===== config.mk =====
export PLATFORM = asap7
export DESIGN_NAME = frame_sequencer
export DESIGN_NICKNAME = d
export VERILOG_FILES = /design/src/rtl/frame_sequencer.sv
export SDC_FILE = /design/constraint.sdc
export NUM_CORES = 1
export LEC_CHECK = 0
export ABC_AREA = 1
export ABC_CLOCK_PERIOD_IN_PS = 800
export BUFFER_PORTS_ARGS = -buffer_cell BUFx4_ASAP7_75t_R
export CAP_MARGIN = 25
export CORE_MARGIN = 1
export CORE_UTILIZATION = 25
export CORNER = TC
export CTS_BUF_LIST = BUFx16f_ASAP7_75t_R
export DETAILED_ROUTE_END_ITERATION = 8
export SLEW_MARGIN = 40
export SYNTH_ARGS = -nofsm -noshare
export SYNTH_HDL_FRONTEND = slang
export SYNTH_SLANG_ARGS = --single-unit

===== constraint.sdc =====
# times in ps, capacitances in fF
create_clock -name clk -period 800 [get_ports clk]
set_input_delay 160 -clock clk [delete_from_list [all_inputs] [get_ports clk]]
set_output_delay 160 -clock clk [all_outputs]
set_load 5 [all_outputs]

===== src/rtl/frame_sequencer.sv =====
// Frame sequencer: emits header + FRAME_LEN payload words into a FIFO,
// then idles GAP_CYCLES cycles before the next frame while run is high.
module frame_sequencer #(
   parameter int unsigned FRAME_LEN  = 16,
   parameter int unsigned GAP_CYCLES = 4,
   parameter logic [15:0] HDR_TAG    = 16'hFACE
) (
   input  logic        clk,
   input  logic        rst,
   input  logic        run,
   input  logic        full,
   input  logic [31:0] frame_count,
   output logic        wr_en,
   output logic [31:0] din,
   output logic        frame_inc,
   output logic        busy,
   output logic [31:0] stall_cnt
);

   typedef enum logic [1:0] {
      S_IDLE,
      S_HDR,
      S_DATA,
      S_GAP
   } state_t;

   localparam logic [15:0] LAST_IDX = 16'(FRAME_LEN - 1);
   localparam logic [15:0] GAP_LAST = 16'(GAP_CYCLES - 1);
   localparam bit          NO_GAP   = (GAP_CYCLES == 0);

   state_t      state_q, state_d;
   logic [15:0] word_idx_q, word_idx_d;
   logic [15:0] gap_cnt_q, gap_cnt_d;
   logic [31:0] stall_cnt_q, stall_cnt_d;
   logic [31:0] stall_inc;
   logic [15:0] fc_lo;
   logic        unused_fc_hi;

   assign fc_lo        = frame_count[15:0];
   assign unused_fc_hi = ^frame_count[31:16];
   assign stall_cnt    = stall_cnt_q;

   // Saturating increment so a long stall never wraps back to a small count
   assign stall_inc = (stall_cnt_q == 32'hFFFF_FFFF) ?
                      stall_cnt_q : stall_cnt_q + 32'd1;

   always_comb begin
      state_d     = state_q;
      word_idx_d  = word_idx_q;
      gap_cnt_d   = gap_cnt_q;
      stall_cnt_d = stall_cnt_q;
      wr_en       = 1'b0;
      frame_inc   = 1'b0;
      din         = '0;
      busy        = (state_q != S_IDLE);

      unique case (state_q)
         S_IDLE: begin
            if (run) state_d = S_HDR;
         end
         S_HDR: begin
            din   = {HDR_TAG, fc_lo};
            wr_en = !full;
            if (full) begin
               stall_cnt_d = stall_inc;
            end else begin
               word_idx_d = '0;
               state_d    = S_DATA;
            end
         end
         S_DATA: begin
            din   = {fc_lo, word_idx_q};
            wr_en = !full;
            if (full) begin
               stall_cnt_d = stall_inc;
            end else begin
               word_idx_d = word_idx_q + 16'd1;
               if (word_idx_q == LAST_IDX) begin
                  frame_inc = 1'b1;
                  if (NO_GAP) begin
                     state_d = run ? S_HDR : S_IDLE;
                  end else begin
                     state_d   = S_GAP;
                     gap_cnt_d = '0;
                  end
               end
            end
         end
         S_GAP: begin
            if (gap_cnt_q == GAP_LAST) begin
               gap_cnt_d = '0;
               state_d   = run ? S_HDR : S_IDLE;
            end else begin
               gap_cnt_d = gap_cnt_q + 16'd1;
            end
         end
         default: begin
            state_d = S_IDLE;
         end
      endcase

      // Strobes are masked during reset even before the state flop clears
      if (rst) begin
         wr_en     = 1'b0;
         frame_inc = 1'b0;
         busy      = 1'b0;
      end
   end

   always_ff @(posedge clk) begin
      if (rst) begin
         state_q     <= S_IDLE;
         word_idx_q  <= '0;
         gap_cnt_q   <= '0;
         stall_cnt_q <= '0;
      end else begin
         state_q     <= state_d;
         word_idx_q  <= word_idx_d;
         gap_cnt_q   <= gap_cnt_d;
         stall_cnt_q <= stall_cnt_d;
      end
   end

endmodule

======== Yosys cells after proc, flatten, opt, wreduce, memory -nomap -nowiden ========
Cells that the tools add are included.
operators by class
  add/subtract/negate cells ............... 3
  equality and inequality tests ........... 11
  mux-type cells .......................... 22
  bitwise logic cells ..................... 1
  reduce and logical (&&, ||, !) cells .... 10
operators by type and width
  kind                                                               count
  16-bit 2-to-1 mux                                                  5
  16-bit one-hot mux with 2 select lines                             2
  32-bit one-hot mux with 2 select lines                             1
  16-bit by 1-bit adder with 16-bit output (second input constant)   2
  32-bit by 1-bit adder with 32-bit output (second input constant)   1
  32-bit == test (second input constant)                             1
  16-bit by 2-bit == test with 1-bit output (second input constant)  1
  16-bit by 4-bit == test with 1-bit output (second input constant)  1
  2-bit 2-to-1 mux                                                   5
  2-bit != test (second input constant)                              5
  3-bit AND reduction                                                3
  1-bit 2-to-1 mux                                                   8
  2-bit one-hot mux with 4 select lines                              1
  2-bit nonzero test                                                 3
  5-bit AND reduction                                                1
  2-bit == test (second input constant)                              2
  2-bit by 1-bit == test with 1-bit output (second input constant)   1
  2-bit zero test                                                    1
  2-bit OR reduction                                                 1
  1-bit zero test                                                    1
  1-bit inverter                                                     1
storage, ports and cells
  register bits after elaboration ......... 66
  input bits .............................. 36
  output and inout bits ................... 67
  word-level logic and storage cells ...... 51

======== Depth between registers and ports, before layout ========
Gate-level depths: netlist of the first run.
  word-level depth ........................ 5
  depth in mapped cells ................... 12

======== Worst setup path after synthesis of the first run ========
OpenSTA, ideal clock, no wires.
  path kind ............................... input-to-output
  from .................................... input port rst
  to ...................................... output port busy
  data arrival time ....................... 296.1 ps
  required time ........................... 640.0 ps
  path slack .............................. 343.9 ps
  cell stages on the path ................. 4
  path buffers ............................ 2
  path through ............................ BUFx2 INVx1 BUFx2 AND2x2
between the ends
  cells in the longest elaborated chain, start to end .. 1
RTL lines
  element           RTL line  text
  from (decl)       9         input logic rst,
  1-bit 2-to-1 mux  103       if (rst) begin
  to (decl)         16        output logic busy,
Every way passes these cells.

======== Final worst setup path of the first run ========
  from .................................... register state_q[0]
  to ...................................... output port din[13]
between the ends
  cells in the longest elaborated chain, start to end .. 2
RTL lines
  element                                                                    RTL line  text
  from (decl)                                                                31        state_t state_q, state_d;
  from (signal assigned)                                                     117       state_q <= state_d;
  2-bit == test or 2-bit by 1-bit == test with 1-bit output (tied branches)  57        unique case (state_q)
  32-bit one-hot mux with 2 select lines (*)                                 57
  to (decl)                                                                  14        output logic [31:0] din,
Mark *: on every way between the ends. The rest lies on a longest branch, timed or not.

==> impl_metrics.env, run 1 <==
export IMPL_cts_setup_buffers=0
export IMPL_antenna_left=0
export IMPL_cp_required_ps=640
export IMPL_fmax_ghz=1.91
export IMPL_timing_hold_ws_ps=53.8
export IMPL_m3_usage=0.0959
export IMPL_worstRegToRegCells=9
export IMPL_tightest_slew_ps=169
export IMPL_die_y_um=18.8
export IMPL_die_area_um2=355
export IMPL_relSlewSlack=0.471
export IMPL_path_class="reg2out"
export IMPL_wl_per_cell_um=1.80
export IMPL_worst_skew_pair_late_latency_ps=49
export IMPL_drcViolationCount=0
export IMPL_syn_to_final_growth_pct=20.3
export IMPL_power_density_nw_per_um2=4870
export IMPL_start_kind="register"
export IMPL_min_period_ps=524
export IMPL_max_cap_violations=0
export IMPL_clkSinkCount=66
export IMPL_crit_chain="NAND2x1, INVx1, AO22x1, BUFx4"
export IMPL_clk_pin_slew_ps=10
export IMPL_grt_setup_unrepaired="no"
export IMPL_grt_max_degree=42
export IMPL_htreeDepth=3
export IMPL_use_m2=0.117
export IMPL_avgSynthCellArea_um2=0.115
export IMPL_place_hpwl_mm=1.15
export IMPL_finalSetupTns_ps=0
export IMPL_end_kind="primary output"
export IMPL_die_x_um=18.8
export IMPL_synthCells=617
export IMPL_synth_cell_types=28
export IMPL_postSynthNetCount=653
export IMPL_worstHoldEndpoint="stall_cnt[31]"
export IMPL_worstHoldStart="stall_cnt[31]"
export IMPL_status="finished clean"
export IMPL_final_util=0.304
export IMPL_cts_made_buffers=9
export IMPL_peakVddDrop_uv=1910
export IMPL_via_per_inst=6.30
export IMPL_io_buffers=86
export IMPL_grt_busiest_layer="M2"
export IMPL_totalPowerFinal_uw=416
export IMPL_hold_depth=1
export IMPL_fin_nets=731
export IMPL_cts_root_buffer="BUFx16f"
export IMPL_place_gp_congestion=0.542
export IMPL_yosysSeqAreaShare=0.271
export IMPL_async_flop_share=0
export IMPL_synth_flop_cell="DFFHQNx1"
export IMPL_num_rows=62
export IMPL_first_global_vias=4827
export IMPL_cpPeakStageDelay_ps=88
export IMPL_drtIter0Drc=83
export IMPL_critPathBufInv=2
export IMPL_layout_drive_gt1_share=0.230
export IMPL_rrSetupSlack_ps=420
export IMPL_drt_pass1_iter_count=2
export IMPL_rr_endpoint="stall_cnt[29]"
export IMPL_reg2reg_from="stall_cnt[7]"
export IMPL_slowest_stage="DFFHQNx1"
export IMPL_initial_utilization=0.252
export IMPL_synth_seq_cells=66
export IMPL_crit_family="buffers and inverters"
export IMPL_cp_max_fo=28
export IMPL_ios=103
export IMPL_cts_tree="built"
export IMPL_core_area_um2=281
export IMPL_ctsHoldBuffers=0
export IMPL_diodes=0
export IMPL_clockBufferDepth=2
export IMPL_setup_viol=0
export IMPL_p_leak_nw=79.1
export IMPL_gr_total_overflow=0
export IMPL_track_usage=0.0516
export IMPL_timing_final_crit_share=0.655
export IMPL_cp_arrival_ps=364
export IMPL_routed_wl_mm=1.49
export IMPL_synth_area_um2=71.0
export IMPL_ys_warn_count=1
export IMPL_cts_resized=0
export IMPL_grt_pass1_wl_mm=2.37
export IMPL_hp_class="reg2reg"
export IMPL_grt_use_m4=0.0284
export IMPL_maxSlewViolCount=0
export IMPL_clock_skew_final_ps=4.81
export IMPL_hold_viol=0
export IMPL_via_count=5189
[flip-flops by register name, indices dropped and copies added (netlist names)]
register / flops
stall_cnt: 32
word_idx_q: 16
gap_cnt_q: 16
state_q: 2
[logic make-up after synthesis]
logic type | count (synthesis) | synth area share
AO/OA/AOI/OAI | 140 | 0.225
XOR/XNOR | 23 | 0.0520
flip-flops | 66 | 0.271
buffers and inverters | 110 | 0.0795
AND/OR/NAND/NOR | 278 | 0.372
[cell type report]
| cell class | instances | area (um^2) |
|---|---|---|
| repair buffers | 88 | 8.95 |
| multi-input cells | 441 | 46.1 |
| clock buffers | 10 | 3.21 |
| flip-flops and latches | 66 | 19.2 |
| fillers | 1319 | 196 |
| inverters | 89 | 3.94 |
| clock inverters | 6 | 0.365 |
| well taps | 124 | 3.62 |
[through the flow]
step / cells / area (um^2) / worst slack, ps
floorplan: 617 / 71.0 / 344
global placement: 808 / 81.8 / 303
detailed placement: 808 / 81.8 / 302
CTS: 824 / 85.4 / 279
global route: 824 / 85.4 / 261
finish: 824 / 85.4 / 276
[cell usage after synthesis, types with 2 or more instances]
master    instances  area (um^2)
OAI22x1           4        0.583
AO22x1           16         2.10
INVx2             3        0.175
DFFHQNx1         66         19.2
AND2x2           13         1.14
XOR2x2           23         3.69
NAND2x2           3        0.437
NOR2x1           72         6.30
AND4x1            8        0.816
OR3x1            12         1.05
AO21x1           27         2.36
OAI21x1          22         2.57
BUFx3             2        0.175
NAND2x1         116         10.1
AOI211x1          2        0.350
BUFx6f            2        0.292
NAND3x1          13         2.08
INVx1            86         3.76
OR4x1             2        0.204
OR2x2             2        0.175
NOR2x2            3        0.437
BUFx2            17         1.24
AOI21x1          58         6.77
AND3x1           25         2.19
OA21x2            9        0.919
NOR3x1            9         1.44
[cell usage in the layout (no fill, tap or decap)]
cell type / synthesis / final
BUFx3: 2 / 2
NAND2x1: 116 / 116
NOR2x2: 3 / 3
OAI22x1: 4 / 4
AND3x1: 25 / 25
OR3x1: 12 / 12
OAI21x1: 22 / 22
BUFx4: 0 / 86
INVx1: 86 / 87
OA31x2: 1 / 1
OR4x1: 2 / 2
NOR3x1: 9 / 9
DFFHQNx1: 66 / 66
AO21x1: 27 / 27
BUFx16f: 0 / 10
INVx2: 3 / 6
OA21x2: 9 / 9
AND2x2: 13 / 13
INVx3: 0 / 2
AOI21x1: 58 / 58
XOR2x2: 23 / 23
NAND2x2: 3 / 3
AOI211x1: 2 / 2
AND4x1: 8 / 8
OR2x2: 2 / 2
NAND3x1: 13 / 13
NOR2x1: 72 / 72
OA211x2: 1 / 1
AO22x1: 16 / 16
[report_power, final]
group	internal [mW]	switching [mW]	total, mW
Sequential	0.105	0.00681	0.111
Clock	0.0874	0.0461	0.133
Combinational	0.0638	0.107	0.171
Total	0.256	0.160	0.416
[worst max-delay path by stage]
stage | depth (start not counted) | slack [ps] | end | from
2_1_floorplan | 4 | 344 | busy | rst
3_3_place_gp | 5 | 303 | frame_inc | full
3_5_place_dp | 5 | 302 | frame_inc | full
4_1_cts | 4 | 279 | din[13] | state_q[0]
5_1_grt | 4 | 261 | din[7] | state_q[0]
6_report | 4 | 276 | din[13] | state_q[0]
[layer usage]
layer  part of all wire  wire (um)
M2                 0.43        642
M3                 0.45        674
M4                0.095        141
M5                0.018         26
M6                    0          0
M7                    0          0
Note: power is estimated with default switching activity, not from simulation.
==> run 2: changes to the inputs <==
- ABC_CLOCK_PERIOD_IN_PS: 800 -> 520
- clock period: 800 -> 520 ps (I/O delays scaled with it)
==> impl_metrics.env, run 2 (synthesis results as in run 1) <==
export IMPL_status="finished clean"
export IMPL_wl_m3_um=676
export IMPL_slowest_stage="DFFHQNx1"
export IMPL_multi_input_area_um2=46.1
export IMPL_m4_length_um=148
export IMPL_via_per_inst=6.17
export IMPL_layout_drive_gt1_share=0.231
export IMPL_hp_class="reg2reg"
export IMPL_die_x_um=18.8
export IMPL_maxSlewViolCount=0
export IMPL_rrSetupSlack_ps=152
export IMPL_crit_family="buffers and inverters"
export IMPL_ctsHoldBuffers=0
export IMPL_cts_tree="built"
export IMPL_die_area_um2=355
export IMPL_drt_pass1_iter_count=4
export IMPL_grt_setup_unrepaired="no"
export IMPL_initial_utilization=0.252
export IMPL_clkSinkCount=66
export IMPL_ios=103
export IMPL_cp_max_fo=28
export IMPL_p_seq_frac=0.273
export IMPL_cts_resized=0
export IMPL_start_kind="register"
export IMPL_cts_root_buffer="BUFx16f"
export IMPL_clockPowerShare=0.309
export IMPL_clk_pin_slew_ps=11
export IMPL_diodes=0
export IMPL_hold_viol=0
export IMPL_seq_area_um2=19.2
export IMPL_setup_viol=0
export IMPL_fillers=1339
export IMPL_power_switching_uw=247
export IMPL_syn_to_final_growth_pct=20.3
export IMPL_drcViolationCount=0
export IMPL_largest_reg_flops=32
export IMPL_gr_total_overflow=0
export IMPL_crit_chain="NAND2x1, INVx1, AO22x1, BUFx4"
export IMPL_clockBufferDepth=2
export IMPL_power_density_nw_per_um2=7370
export IMPL_worst_skew_pair_late_latency_ps=48
export IMPL_timing_final_crit_share=0.890
export IMPL_antenna_left=0
export IMPL_htreeDepth=3
export IMPL_mostFrequentLayoutCell="NAND2x1"
export IMPL_fmax_ghz=2.16
export IMPL_cts_setup_buffers=0
export IMPL_cpPeakStageDelay_ps=89
export IMPL_grt_pass1_wl_mm=2.41
export IMPL_max_cap_violations=0
export IMPL_finalSetupTns_ps=0
export IMPL_routed_wl_mm=1.50
export IMPL_first_global_vias=4877
export IMPL_critPathBufInv=2
export IMPL_cts_made_buffers=9
export IMPL_via_count=5093
export IMPL_min_period_ps=463
export IMPL_path_class="reg2out"
export IMPL_relSlewSlack=0.479
export IMPL_fin_nets=733
export IMPL_p_comb_frac=0.418
export IMPL_die_y_um=18.8
export IMPL_p_leak_nw=79.0
export IMPL_clock_skew_final_ps=3.53
export IMPL_io_buffers=86
export IMPL_placed_cell_area_um2=82.0
export IMPL_wl_per_cell_um=1.82
export IMPL_swShare=0.393
export IMPL_final_cell_mix="NAND2x1, INVx1, BUFx4"
export IMPL_peakVddDrop_uv=3310
export IMPL_place_gp_congestion=0.544
export IMPL_p_int_uw=382
export IMPL_tightest_slew_ps=167
export IMPL_num_rows=62
export IMPL_grt_max_degree=37
export IMPL_cp_arrival_ps=359
export IMPL_wl_m2_um=647
export IMPL_cp_required_ps=416
export IMPL_core_area_um2=281
export IMPL_drtIter0Drc=78
export IMPL_place_hpwl_mm=1.16
export IMPL_track_usage=0.0525
export IMPL_end_kind="primary output"
export IMPL_stdcell_area_um2=85.4
-- run 2: cell types whose count changed in the layout (fill, tap and decap cells not counted), sizes merged --
cell and change:
BUF +1, INV +1
-- run 2: path summary, 6_finish.rpt --
| check | end | from | cells past startpoint |
|---|---|---|---|
| setup / recovery | din[13] | state_q[0] | 4 |
| hold / removal | stall_cnt[31] | stall_cnt[31] | 1 |
| setup reg to reg | word_idx_q[9] | state_q[0] | 7 |
| hold reg to reg | stall_cnt[31] | stall_cnt[31] | 1 |
-- run 2: power groups by stage --
| stage | combinational [mW] | clock, mW | sequential [mW] |
|---|---|---|---|
| detailed placement | 0.264 | 0 | 0.175 |
| global placement | 0.265 | 0 | 0.175 |
| CTS | 0.265 | 0.197 | 0.172 |
| global route | 0.274 | 0.203 | 0.172 |
| finish | 0.263 | 0.195 | 0.172 |
| floorplan | 0.202 | 0 | 0.169 |
-- run 2: worst register-to-register path, stage by stage (launching register included) --
cell and delay (ps):
DFFHQNx1 94, INVx1 23, NAND2x1 23, INVx1 65, AO21x1 62, INVx1 38
OA21x2 30, OA21x2 21
-- run 2: area by class of cell --
cell class / count / share of cell area
tap: 124 / 0.0424
timing repair buffer: 90 / 0.107
multi-input combinational: 441 / 0.540
inverter: 89 / 0.0461
clock inverter: 7 / 0.00530
sequential: 66 / 0.225
clock buffer: 9 / 0.0338
-- run 2: metrics by stage --
stage | std cells | utilization | hold slack [ps] | setup slack [ps] | total power [mW]
after global routing | 826 | 0.304 | 56.7 | 36.1 | 0.649
after global placement | 810 | 0.292 | 53.0 | 107 | 0.440
after CTS | 826 | 0.304 | 53.7 | 54.9 | 0.634
after floorplan | 617 | - | 52.1 | 159 | 0.371
final | 826 | 0.304 | 53.2 | 57.0 | 0.629
after detailed placement | 810 | 0.292 | 53.5 | 110 | 0.439
-- run 2: routing by layer --
layer	share of wire	GRT usage	up-vias
M1	-	-	2147
M7	0	0	-
M3	0.45	0.0956	198
M5	0.021	0.0128	0
M6	0	0	0
M4	0.098	0.0305	31
M2	0.43	0.119	2717
==> run 3: changes to the inputs <==
- CTS_BUF_LIST: BUFx16f_ASAP7_75t_R -> BUFx8_ASAP7_75t_R
==> impl_metrics.env, run 3 (synthesis results as in run 1) <==
export IMPL_io_buffers=86
export IMPL_first_global_vias=4881
export IMPL_clockBufferDepth=2
export IMPL_dp_slack_ps=110
export IMPL_hold_viol=0
export IMPL_via_per_inst=6.13
export IMPL_cts_resized=0
export IMPL_final_cells=826
export IMPL_hp_class="reg2reg"
export IMPL_syn_to_final_growth_pct=18.4
export IMPL_fillers=1349
export IMPL_layout_drive_gt1_share=0.231
export IMPL_initial_utilization=0.252
export IMPL_cts_setup_buffers=0
export IMPL_num_rows=62
export IMPL_cts_made_buffers=9
export IMPL_diodes=0
export IMPL_clk_pin_slew_ps=15
export IMPL_worstRegToRegCells=7
export IMPL_track_usage=0.0525
export IMPL_setup_slack_ps=49.1
export IMPL_fin_nets=733
export IMPL_end_kind="primary output"
export IMPL_via_count=5067
export IMPL_gr_total_overflow=0
export IMPL_die_area_um2=355
export IMPL_relSlewSlack=0.477
export IMPL_clkSinkCount=66
export IMPL_place_gp_congestion=0.544
export IMPL_mostFrequentLayoutCell="NAND2x1"
export IMPL_cp_required_ps=416
export IMPL_core_area_um2=281
export IMPL_htreeDepth=3
export IMPL_wl_per_cell_um=1.82
export IMPL_peakVddDrop_uv=2080
export IMPL_p_leak_nw=76.6
export IMPL_path_class="reg2out"
export IMPL_cp_arrival_ps=367
export IMPL_drcViolationCount=0
export IMPL_min_period_ps=471
export IMPL_largest_reg_flops=32
export IMPL_start_kind="register"
export IMPL_cts_root_buffer="BUFx8"
export IMPL_worst_skew_pair_late_latency_ps=54
export IMPL_die_x_um=18.8
export IMPL_ctsHoldBuffers=0
export IMPL_tightest_slew_ps=167
export IMPL_status="finished clean"
export IMPL_clock_skew_final_ps=3.13
export IMPL_final_util=0.299
export IMPL_cts_tree="built"
export IMPL_power_density_nw_per_um2=6620
export IMPL_cp_max_fo=28
export IMPL_drt_pass1_iter_count=3
export IMPL_multi_input_area_um2=46.1
export IMPL_hold_depth=1
export IMPL_drtIter0Drc=68
export IMPL_max_cap_violations=0
export IMPL_routed_wl_mm=1.50
export IMPL_antenna_left=0
export IMPL_final_cell_mix="NAND2x1, INVx1, BUFx4"
export IMPL_dpl_cell_count=810
export IMPL_timing_final_crit_share=0.906
export IMPL_ios=103
export IMPL_setup_viol=0
export IMPL_fmax_ghz=2.12
export IMPL_grt_max_degree=37
export IMPL_seq_area_um2=19.2
export IMPL_grt_setup_unrepaired="no"
export IMPL_finalSetupTns_ps=0
export IMPL_die_y_um=18.8
export IMPL_place_hpwl_mm=1.16
export IMPL_grt_pass1_wl_mm=2.41
export IMPL_maxSlewViolCount=0
-- run 3: worst max-delay path, stage by stage (launching register included) --
cell and delay (ps):
DFFHQNx1 91, NAND2x1 56, INVx1 76, AO22x1 52, BUFx4 32
-- run 3: power by group --
group          switching (mW)  internal (mW)  leakage (nW)
Sequential             0.0107          0.159          14.4
Clock                  0.0608         0.0630          2.58
Combinational           0.164         0.0983          59.5
-- run 3: per-stage QoR --
stage          hold WS (ps)  cell area, um^2  power, mW
2_1_floorplan          52.1             71.0      0.371
3_3_place_gp           53.0             82.0      0.440
3_5_place_dp           53.5             82.0      0.439
4_1_cts                53.7             84.0      0.561
5_1_grt                56.7             84.0      0.576
6_report               53.2             84.0      0.557
-- run 3: layer usage --
metal	vias up	GRT usage	wire length [um]
M5	0	0.0134	33
M1	2147	-	-
M2	2704	0.119	648
M4	32	0.0302	148
M3	184	0.0960	674
M6	0	0	0
M7	-	0	0
-- run 3: final timing paths --
kind	from	slack [ps]	end
min reg2reg	stall_cnt[31]	53	stall_cnt[31]
min	stall_cnt[31]	53	stall_cnt[31]
max	state_q[0]	49	din[13]
max reg2reg	state_q[0]	151	word_idx_q[9]
-- run 3: final cells by class --
| cell class | count | area share |
|---|---|---|
| Multi-Input combinational cell | 441 | 0.548 |
| Sequential cell | 66 | 0.229 |
| Timing Repair Buffer | 90 | 0.109 |
| Inverter | 89 | 0.0468 |
| Tap cell | 124 | 0.0430 |
| Clock buffer | 9 | 0.0187 |
| Clock inverter | 7 | 0.00538 |
